**src/rtl/cd_rs_syndrome.sv**
```systemverilog
// Reed-Solomon syndrome generator: Horner-evaluates N_SYN syndromes over GF(256),
// one symbol per cycle, and hands each codeword's syndrome vector out under valid/ready.
module cd_rs_syndrome #(
  parameter int N_SYM = 32,
  parameter int N_SYN = 4,
  parameter int ROOT0 = 0,
  parameter logic [8:0] POLY = 9'h11D
) (
  input  logic                 clk,
  input  logic                 rst_n,
  input  logic                 flush,
  input  logic                 in_valid,
  output logic                 in_ready,
  input  logic [7:0]           in_data,
  output logic                 out_valid,
  input  logic                 out_ready,
  output logic [8*N_SYN-1:0]   out_syn,
  output logic                 out_zero,
  output logic [7:0]           sym_cnt
);

  // Handshakes: a transfer happens on a rising edge where valid && ready are
  // both high; out_valid/out_syn hold steady until that transfer happens.

  localparam logic [7:0] LAST = 8'(N_SYM - 1);

  function automatic logic [7:0] gf_mul(input logic [7:0] a, input logic [7:0] b);
    logic [7:0] p;
    logic [7:0] x;
    p = 8'h00;
    x = a;
    for (int i = 0; i < 8; i++) begin
      if (b[i]) p = p ^ x;
      x = x[7] ? ((x << 1) ^ POLY[7:0]) : (x << 1);
    end
    return p;
  endfunction

  function automatic logic [7:0] gf_pow(input int e);
    logic [7:0] r;
    r = 8'h01;
    for (int i = 0; i < e; i++) r = gf_mul(r, 8'h02);
    return r;
  endfunction

  logic [8*N_SYN-1:0] acc;
  logic [8*N_SYN-1:0] acc_nxt;
  logic               last;
  logic               accept;

  // Each lane multiplies by its own constant root, so the multiplier folds to XORs.
  for (genvar j = 0; j < N_SYN; j++) begin : g_lane
    localparam logic [7:0] ROOT = gf_pow(ROOT0 + j);
    assign acc_nxt[8*j +: 8] = gf_mul(acc[8*j +: 8], ROOT) ^ in_data;
  end

  assign last     = (sym_cnt == LAST);
  assign in_ready = !(last && out_valid && !out_ready);
  assign accept   = in_valid && in_ready;

  always_ff @(posedge clk) begin
    if (!rst_n) begin
      acc       <= '0;
      sym_cnt   <= 8'd0;
      out_syn   <= '0;
      out_valid <= 1'b0;
      out_zero  <= 1'b0;
    end else begin
      if (out_valid && out_ready) out_valid <= 1'b0;
      if (flush) begin
        acc     <= '0;
        sym_cnt <= 8'd0;
      end else if (accept) begin
        if (last) begin
          // A fresh load overrides the handshake clear above.
          out_syn   <= acc_nxt;
          out_zero  <= ~|acc_nxt;
          out_valid <= 1'b1;
          acc       <= '0;
          sym_cnt   <= 8'd0;
        end else begin
          acc     <= acc_nxt;
          sym_cnt <= sym_cnt + 8'd1;
        end
      end
    end
  end

endmodule

```
**config.mk**
```make
export PLATFORM = ihp-sg13g2
export DESIGN_NAME = cd_rs_syndrome
export DESIGN_NICKNAME = d
export VERILOG_FILES = /design/src/rtl/cd_rs_syndrome.sv
export SDC_FILE = /design/constraint.sdc
export NUM_CORES = 1
export LEC_CHECK = 0
export ABC_AREA = 1
export BUFFER_PORTS_ARGS = -buffer_cell sg13g2_buf_2
export CAP_MARGIN = 20
export CORE_AREA = 20 20 130 160
export CTS_CLUSTER_DIAMETER = 200
export DETAILED_ROUTE_END_ITERATION = 7
export DIE_AREA = 0 0 150 180
export HOLD_SLACK_MARGIN = 0.06
export MAX_ROUTING_LAYER = Metal4
export PLACE_DENSITY_LB_ADDON = 0.12
export SLEW_MARGIN = 20
export SYNTH_ARGS = -nofsm -noshare
export SYNTH_HDL_FRONTEND = slang
export SYNTH_SLANG_ARGS = --single-unit
```
**constraint.sdc**
```tcl
create_clock -name clk -period 1.7 [get_ports clk]
set_input_delay 0.085 -clock clk [delete_from_list [all_inputs] [get_ports clk]]
set_output_delay 0.085 -clock clk [all_outputs]
set_load 0.005 [all_outputs]
```
==> qor.csv, run 1 <==
stage;metric;value;unit
routing;post-detailed-route wirelength per cell;21.1;um
setup_path;Critical Path AT;1.59;ns
placed_design;GPL Wtd Cong;0.630;
die;Die Y;180;um
logic_synthesis;synth warn;1;
sta;Hold Vio Cnt, Final;0;
grt;global-route wire length before repair;19900;um
routing;Metal4 wire len;101;um
logic_synthesis;cell taking the most area after synthesis;dfrbpq_1;
die;I/O Pins;56;
routing;remaining antenna violation count;0;
setup_path;max incr delay on CP;0.24;ns
cells_and_area;ratio of cells with drive above 1 in the final layout;13.1;%
sta;RSZ-0062 raised after global routing;false;
power_and_ir_drop;Pwr Total;0.00383;W
logic_synthesis;sequential element share of the synthesized area;53.7;%
die;Core Area;14900;sq um
sta;Final Cycle Share;81.9;%
die;Die Span X;150;um
setup_path;critical path type;reg2reg;
placed_design;hpwl dp;10100;um
die;site row count;36;
cells_and_area;# diodes;0;
setup_path;most used cell, CP;nand2_1;
die;Initial Util;45.3;%
cts;htree depth;4;
placed_design;IO Port Bufs;55;
logic_synthesis;Synth top area share;53.7;%
sta;Max Fclk;718;MHz
cts;Reg clk slew, reported paths;0.03;ns
setup_path;CP endpoint kind;flip-flop;
power_and_ir_drop;pwr dens;462;nW/um^2
setup_path;critical path required time;1.90;ns
cts;Num CTS Buffers;17;
routing;drt total wl;12400;um
logic_synthesis;Synth Cell Area;6750;sq um
setup_path;slowest CP cell;buf_1;
setup_path;Worst R2R Start;sym_cnt[0];
logic_synthesis;average size of a mapped cell;15.9;sq um
grt;grt total ovfl;0;
setup_path;crit-path cells;nand2_1 -> nor2b_2 -> nand3_1 -> nor2b_2 -> nand2_1 -> nand2_1 -> buf_1 -> a22oi_1 -> nor2_1;
sta;Worst Skew;0.00415;ns
grt;global-route usage over all layers;9.10;%
cells_and_area;layout net count;597;
run_status;failing checks;max-fanout violations;
sta;max-fanout violation count;1;
cts;clock latency on the worst-skew pair;0.33;ns
sta;max-slew violation count;0;
run;max_cap viols;0;
cts;CTS tree;built;
die;die area;27000;sq um
cells_and_area;Area Growth Syn to Fin;23.1;%
cts;CTS Sinks;74;
setup_path;Critical Path Source Type;flip-flop;
routing;Via Count;2999;
routing;initial DRC count;72;
grt;largest net degree at the start of global routing;17;
hold_path;HP Class;in2reg;
grt;initial antenna violation count;0;
logic_synthesis;ranking of synthesized cells by area;dfrbpq_1, nor2_1, xnor2_1;
sta;Setup-failing EPs final;0;
logic_synthesis;Gate Count Post-Synth;424;
sta;Slew HR;86.0;%
setup_path;Critical Path Start;sym_cnt[0];
routing;number of remaining DRC errors;0;
cells_and_area;most frequent cells in the layout;dfrbpq_1, tiehi, nor2_1, buf_2;
routing;1st-pass router iterations;4;
power_and_ir_drop;Peak VDD IR;6.56;mV
power_and_ir_drop;total leakage power;439;nW
cells_and_area;Layout fillers;884;
die;num tapcells;0;
cts;CTS max path bufs;2;
cts;Root Driver;buf_4;
sta;Worst Max-Slew Pin Slew;0.352;ns
cells_and_area;cell area after layout;8300;sq um
logic_synthesis;Synth cell types;21;
hold_path;Worst Hold Launch;in_data[0];
run_status;outcome;complete, but fails checks;
routing;WL Metal3;5600;um
grt;vias in the first global route;3226;
sta;fin crit period;1.39;ns
logic_synthesis;post-synthesis register bit count;74;
setup_path;Crit Path Max Fanout;8;
routing;WL Metal2;6730;um
routing;number of vias per cell;5.10;
placed_design;placed cell areas;7810;sq um
cts;post-cts gate resize count;0;
sta;Total Neg Setup Slack;0;ns
-- routing by layer --
layer   share of wire [%]  global-route usage, %  vias up
Metal1                  -                      -     1670
Metal2                 54                   16.3     1309
Metal3                 45                   10.6       20
Metal4               0.81                      0        0
Metal5                  0                      -        -
-- cell families after synthesis --
family                 Yosys count  share of synthesized area, %
other                            1                         0.108
flip-flops                      74                          53.7
buffers and inverters           67                          6.62
AO/OA/AOI/OAI                   85                          12.0
XOR/XNOR                        49                          10.5
AND/OR/NAND/NOR                148                          17.0
-- synthesized netlist by cell type, drive strengths merged --
master / number
nor2: 66
nand4: 1
nor2b: 6
nand2b: 6
a22oi: 23
nor3: 16
dfrbpq: 74
tiehi: 1
xnor2: 27
nand3: 4
xor2: 22
inv: 43
nand2: 48
o21ai: 24
a21oi: 38
and2: 1
buf: 24
-- worst paths after layout --
path | end | slack, ns | cells past startpoint
min reg2reg | out_syn[19] | 0.28 | 2
max | acc[22] | 0.31 | 9
max reg2reg | acc[22] | 0.31 | 9
min | acc[0] | 0.12 | 4
-- stage by stage --
step / utilization, % / hold WS (ns) / setup WS (ns) / std cells
2_1_floorplan: - / 0.171 / 0.583 / 497
3_3_place_gp: 52.5 / 0.276 / 0.356 / 561
3_5_place_dp: 52.5 / 0.277 / 0.308 / 561
4_1_cts: 55.8 / 0.110 / 0.288 / 588
5_1_grt: 55.8 / 0.112 / 0.0946 / 588
6_report: 55.8 / 0.124 / 0.308 / 588
-- sequential cells by signal, indices dropped and copies added (netlist names) --
register and cells:
acc 32, out_syn 32, sym_cnt 8, out_valid 1, out_zero 1
-- cell type report --
type                       count  area [sq um]  share of cell area, %
multi-input combinational    282          2670                   32.1
timing repair buffer          92           813                   9.79
clock buffer                  17           392                   4.72
clock inverter                 6          32.7                  0.393
tie                           74           537                   6.47
sequential                    74          3630                   43.7
inverter                      43           236                   2.84
-- what timing repair did --
action | in CTS | in global routing
hold buffers | 4 | 0
setup buffers | 0 | 0
endpoints found under the hold margin | 10 | 0
-- critical path: cells and delay by family, from the launching register on --
| kind | cells | cell delay (ns) |
|---|---|---|
| compound gates | 1 | 0.11 |
| flops | 1 | 0.20 |
| simple gates | 7 | 0.71 |
| buf+inv | 1 | 0.24 |
-- where the power goes --
| group | switching [W] | internal [W] | total [W] |
|---|---|---|---|
| combinational | 0.000158 | 0.0000884 | 0.000246 |
| clock | 0.000460 | 0.000719 | 0.00118 |
| sequential | 0.0000167 | 0.00239 | 0.00241 |
| total | 0.000635 | 0.00320 | 0.00383 |
No activity file was read; power rests on OpenSTA's default activity.
==> inputs of run 2 (changes only) <==
- clock period: 1.7 -> 1.3 ns (I/O delays scaled with it)
==> run 2 against run 1 <==
  * The run still ends with max-fanout violations unresolved
  * Sequential power rose by 31%
  * Combinational power rose by 41%
  * Via count rose by 4.2%
  * Maximum frequency rose by 12%
  * Flip-flop and latch count did not move
  * Largest power group unchanged
  * Cell count rose by 2.9%
  * Critical endpoint is now out_zero
  * Total power rose by 32%
  * Wire length rose by 4.7%
==> qor.csv, run 2 (synthesized netlist as in run 1, its figures left out) <==
stage;metric;value;unit
routing;initial DRC count;153;
routing;post-detailed-route wirelength per cell;21.5;um
cts;Reg clk slew, reported paths;0.03;ns
cts;clock latency on the worst-skew pair;0.33;ns
power_and_ir_drop;Sequential Power Share;62.5;%
power_and_ir_drop;Net Sw Frac;16.6;%
placed_design;placed cell areas;7990;sq um
sta;Hold Vio Cnt, Final;0;
cells_and_area;most frequent cells in the layout;tiehi, dfrbpq_1, nor2_1, buf_2, inv_1;
die;Core Area;14900;sq um
sta;Final Cycle Share;95.4;%
grt;grt total ovfl;0;
placed_design;hpwl dp;10500;um
die;I/O Pins;56;
sta;Slew HR;92.1;%
setup_path;Critical Path Source Type;flip-flop;
routing;drt total wl;13000;um
die;Die Span X;150;um
die;Die Y;180;um
routing;remaining antenna violation count;0;
run_status;failing checks;max-fanout violations;
setup_path;slowest CP cell;dfrbpq_2;
placed_design;GPL Wtd Cong;0.615;
cells_and_area;ratio of cells with drive above 1 in the final layout;16.4;%
power_and_ir_drop;clock network power share;30.6;%
sta;Worst Max-Slew Pin Slew;0.199;ns
cts;CTS tree;built;
setup_path;Crit Path Max Fanout;7;
grt;initial antenna violation count;0;
cells_and_area;cell area after layout;8590;sq um
cts;Root Driver;buf_4;
grt;vias in the first global route;3265;
setup_path;crit-path cells;nand2_2 -> nor2b_2 -> nand3_1 -> nor2b_2 -> nand4_1 -> buf_4 -> buf_8 -> buf_1 -> nand2b_1 -> nand2_1 -> a21oi_1;
setup_path;critical path required time;1.51;ns
cts;Num CTS Buffers;17;
die;site row count;36;
setup_path;critical path type;reg2reg;
run;max_cap viols;0;
cells_and_area;Area Growth Syn to Fin;27.4;%
cells_and_area;biggest regs;acc x32, out_syn x32, sym_cnt x8;
cts;CTS max path bufs;2;
cts;CTS Sinks;74;
power_and_ir_drop;P_sw;0.000838;W
cells_and_area;commonest non-fill, non-tap cell in the layout;tiehi;
setup_path;most used cell, CP;nor2b_2;
cells_and_area;# diodes;0;
routing;number of vias per cell;5.17;
grt;global-route usage over all layers;9.33;%
routing;1st-pass router iterations;4;
setup_path;max incr delay on CP;0.20;ns
setup_path;WP buf/inv;3;
power_and_ir_drop;total leakage power;430;nW
setup_path;Critical Path AT;1.45;ns
sta;Max Fclk;806;MHz
power_and_ir_drop;Peak VDD IR;10.3;mV
grt;global-route wire length before repair;20500;um
power_and_ir_drop;internal power;0.00420;W
sta;max-fanout violation count;1;
sta;Setup-failing EPs final;0;
cts;htree depth;4;
sta;RSZ-0062 raised after global routing;true;
run_status;outcome;complete, but fails checks;
placed_design;IO Port Bufs;55;
sta;Worst Skew;0.00421;ns
cells_and_area;layout net count;614;
die;num tapcells;0;
grt;largest net degree at the start of global routing;17;
die;Initial Util;45.3;%
power_and_ir_drop;pwr dens;587;nW/um^2
die;die area;27000;sq um
routing;Via Count;3125;
hold_path;HP Class;in2reg;
sta;fin crit period;1.24;ns
setup_path;CP endpoint kind;flip-flop;
sta;Total Neg Setup Slack;0;ns
sta;max-slew violation count;0;
setup_path;crit-path leading delay family;simple AND/OR/NAND/NOR gates;
power_and_ir_drop;Gate power share;6.9;%
routing;number of remaining DRC errors;0;
-- run 2: cell count changes in the layout (fill, tap and decap cells not counted), sizes merged --
cell | before | now
buf | 105 | 122
-- run 2: timing repair --
item / 4_1_cts / 5_1_grt
resized for setup: 2 / 15
endpoints found under the hold margin: 13 / 0
pin swaps: 0 / 1
hold buffers: 4 / 0
setup endpoints to repair: 2 / 69
setup buffers: 0 / 7
-- run 2: power groups by stage --
stage          clock network (W)  logic [W]  registers [W]
2_1_floorplan                  0   0.000224        0.00317
3_3_place_gp                   0   0.000331        0.00318
3_5_place_dp                   0   0.000334        0.00318
4_1_cts                  0.00158   0.000342        0.00315
5_1_grt                  0.00168   0.000391        0.00315
6_report                 0.00154   0.000348        0.00315
-- run 2: worst min-delay path: cells and delay by family --
family                 cells  cell delay (ns)
XOR/XNOR                   1             0.11
AND/OR/NAND/NOR            1             0.04
AO/OA/AOI/OAI              1             0.08
buffers and inverters      1             0.11
-- run 2: per-stage QoR --
step	cells	setup slack, ns	total power, W	utilization [%]	hold slack (ns)
CTS	598	0.00797	0.00507	57.0	0.0856
global route	605	-0.0708	0.00522	57.7	0.0966
floorplan	497	0.183	0.00340	-	0.151
detailed placement	571	0.0125	0.00351	53.7	0.279
finish	605	0.0595	0.00504	57.7	0.103
global placement	571	0.0586	0.00351	53.7	0.277
-- run 2: final timing paths --
path | startpoint | end | slack, ns | cells past startpoint
worst min-delay path | in_data[1] | acc[1] | 0.10 | 4
worst min register to register | out_syn[22] | out_syn[22] | 0.29 | 2
worst max register to register | sym_cnt[0] | out_zero | 0.06 | 11
worst max-delay path | sym_cnt[0] | out_zero | 0.06 | 11
-- run 2: per-layer routing --
| metal | vias to the layer above | wire length [um] | track usage [%] |
|---|---|---|---|
| Metal2 | 1379 | 7170 | 17.1 |
| Metal1 | 1707 | - | - |
| Metal4 | 0 | 209 | 0 |
| Metal5 | - | 0 | - |
| Metal3 | 39 | 5640 | 10.6 |
-- run 2: final cells by class --
type	instances	area, sq um
repair buffers	109	1070
flip-flops and latches	74	3630
clock buffers	17	392
multi-input cells	282	2690
tie cells	74	537
fillers	846	6300
clock inverters	6	32.7
inverters	43	238
==> inputs of run 3 (changes only) <==
- GPL_TIMING_DRIVEN: not set -> 0
==> run 3 against run 2 <==
  * The flow finishes with violations (max-fanout violations, negative setup slack)
  * Setup slack lost 0.11 ns
  * Die area unchanged
  * Cell count increased by 3.8%
  * Maximum frequency fell by 8.0%
  * Design area up 10%
  * Combinational power up 21%
  * Sequential share of layout area fell by 3.9 points
  * Critical path depth grew 1
  * Clock power is essentially flat
  * Largest power group unchanged
  * Highest routed layer unchanged
==> qor.csv, run 3 (synthesized netlist as in run 1, its figures left out) <==
stage;metric;value;unit
placed_design;DP Worst Slack;-0.417;ns
routing;number of vias per cell;5.07;
cts;CTS tree;built;
cells_and_area;Area Growth Syn to Fin;40.3;%
routing;WL Metal2;7620;um
setup_path;critical path type;reg2reg;
cells_and_area;layout net count;637;
die;I/O Pins;56;
power_and_ir_drop;pwr dens;541;nW/um^2
power_and_ir_drop;Gate power share;8.2;%
setup_path;critical path required time;1.52;ns
setup_path;CP endpoint kind;flip-flop;
grt;initial antenna violation count;0;
setup_path;Worst R2R Start;sym_cnt[0];
hold_path;HP Class;in2reg;
die;die area;27000;sq um
routing;post-detailed-route wirelength per cell;22.2;um
power_and_ir_drop;internal power;0.00425;W
die;site row count;36;
sta;Worst Skew;0.00930;ns
die;Die Y;180;um
die;Initial Util;45.3;%
placed_design;placed cell areas;7930;sq um
sta;max-slew violation count;0;
cts;clock latency on the worst-skew pair;0.34;ns
sta;fin crit period;1.35;ns
setup_path;crit-path cells;nand2_2 -> nor2b_2 -> nand3_1 -> nor2b_2 -> nand4_1 -> buf_2 -> buf_8 -> buf_16 -> buf_2 -> buf_8 -> nor2_1 -> nor3_1;
routing;WL Metal3;5920;um
sta;Setup-failing EPs final;27;
cells_and_area;Storage cell area;3630;sq um
cts;CTS Sinks;74;
routing;Metal4 wire len;407;um
setup_path;slowest CP cell;dfrbpq_2;
power_and_ir_drop;Sequential Power Share;61.5;%
cells_and_area;biggest regs;acc x32, out_syn x32, sym_cnt x8;
hold_path;Worst Hold Launch;in_data[2];
routing;number of remaining DRC errors;0;
power_and_ir_drop;Pwr Total;0.00512;W
sta;Worst Max-Slew Pin Slew;0.199;ns
placed_design;IO Port Bufs;55;
setup_path;FF-to-FF path depth;12;
sta;max-fanout violation count;1;
cts;htree depth;4;
sta;Final Cycle Share;104;%
power_and_ir_drop;clock network power share;30.3;%
setup_path;worst r2r dst;out_syn[7];
die;num tapcells;0;
grt;largest net degree at the start of global routing;17;
sta;RSZ-0062 raised after global routing;true;
routing;drt total wl;13900;um
cells_and_area;Layout fillers;768;
routing;1st-pass router iterations;4;
die;Die Span X;150;um
setup_path;Critical Path AT;1.56;ns
cells_and_area;most frequent cells in the layout;tiehi, dfrbpq_1, buf_2, nor2_1, inv_1;
placed_design;hpwl dp;10500;um
routing;initial DRC count;98;
grt;global-route usage over all layers;9.61;%
hold_path;Worst Hold Path EP;out_syn[2];
sta;Max Fclk;742;MHz
cells_and_area;cell area after layout;9460;sq um
cts;CTS max path bufs;2;
power_and_ir_drop;P_sw;0.000870;W
cts;Reg clk slew, reported paths;0.03;ns
power_and_ir_drop;total leakage power;403;nW
sta;Hold Vio Cnt, Final;0;
cts;Num CTS Buffers;17;
cells_and_area;multi-input logic area;2850;sq um
placed_design;GPL Wtd Cong;0.622;
cts;Root Driver;buf_4;
cells_and_area;# diodes;0;
run_status;outcome;complete, but fails checks;
setup_path;WP buf/inv;5;
power_and_ir_drop;Net Sw Frac;17.0;%
setup_path;Reg2Reg Setup Slack;-0.05;ns
sta;final worst slack;-0.0478;ns
hold_path;Hold Path Cell Cnt;4;
die;Core Area;14900;sq um
cells_and_area;ratio of cells with drive above 1 in the final layout;25.8;%
setup_path;Critical Path Source Type;flip-flop;
grt;global-route wire length before repair;21000;um
setup_path;max incr delay on CP;0.19;ns
setup_path;Crit Path Max Fanout;8;
setup_path;crit-path leading delay family;simple AND/OR/NAND/NOR gates;
cells_and_area;commonest non-fill, non-tap cell in the layout;tiehi;
sta;Slew HR;92.1;%
grt;vias in the first global route;3331;
routing;Top Layer Used;Metal4;
run;max_cap viols;0;
power_and_ir_drop;Peak VDD IR;5.97;mV
routing;Via Count;3181;
run_status;failing checks;max-fanout violations, negative setup slack;
routing;remaining antenna violation count;0;
grt;grt total ovfl;0;
[run 3: repair_timing]
item,in CTS,in global routing
setup buffers,22,16
pin swaps,6,17
resized for setup,58,69
endpoints found under the setup margin,71,75
hold buffers,4,0
hold endpoints to repair,14,0
[run 3: area by class of cell]
| class | instances | share of cell area (%) |
|---|---|---|
| sequential | 74 | 38.3 |
| multi-input combinational | 282 | 30.2 |
| timing repair buffer | 111 | 15.2 |
| tie | 74 | 5.67 |
| clock buffer | 17 | 4.14 |
| buffer | 21 | 3.53 |
| inverter | 43 | 2.63 |
| clock inverter | 6 | 0.345 |
[run 3: how the worst max path moves through the flow]
stage	startpoint	end	depth (start not counted)
6_report	sym_cnt[0]	out_syn[7]	12
5_1_grt	sym_cnt[0]	out_syn[7]	12
4_1_cts	sym_cnt[0]	out_syn[11]	11
3_5_place_dp	sym_cnt[1]	out_syn[11]	11
3_3_place_gp	sym_cnt[0]	out_syn[9]	9
2_1_floorplan	sym_cnt[0]	out_syn[25]	9
[run 3: worst register-to-register path, stage delays in order (launching register included)]
cell and delay (ns):
dfrbpq_2 0.19, nand2_2 0.06, nor2b_2 0.07, nand3_1 0.14, nor2b_2 0.09, nand4_1 0.10
buf_2 0.12, buf_8 0.08, buf_16 0.08, buf_2 0.10, buf_8 0.10, nor2_1 0.06
nor3_1 0.05
[run 3: layer usage]
metal	vias up	GRT usage, %
Metal5	-	-
Metal2	1387	17.4
Metal4	0	0.297
Metal3	42	10.8
Metal1	1752	-
[run 3: stage by stage]
stage          setup TNS, ns  util, %  instances  hold WS (ns)
5_1_grt                -6.46     63.5        628        0.0830
6_report              -0.614     63.5        628        0.0900
2_1_floorplan              0        -        497         0.151
4_1_cts                -5.03     59.6        618        0.0832
3_3_place_gp           -3.13     52.2        552         0.250
3_5_place_dp          -19.29     53.2        573         0.253
[run 3: power by group through the flow]
stage,combinational [W],sequential [W],clock [W]
2_1_floorplan,0.000224,0.00317,0
3_3_place_gp,0.000311,0.00317,0
3_5_place_dp,0.000324,0.00318,0
4_1_cts,0.000351,0.00314,0.00160
5_1_grt,0.000464,0.00315,0.00167
6_report,0.000421,0.00315,0.00155
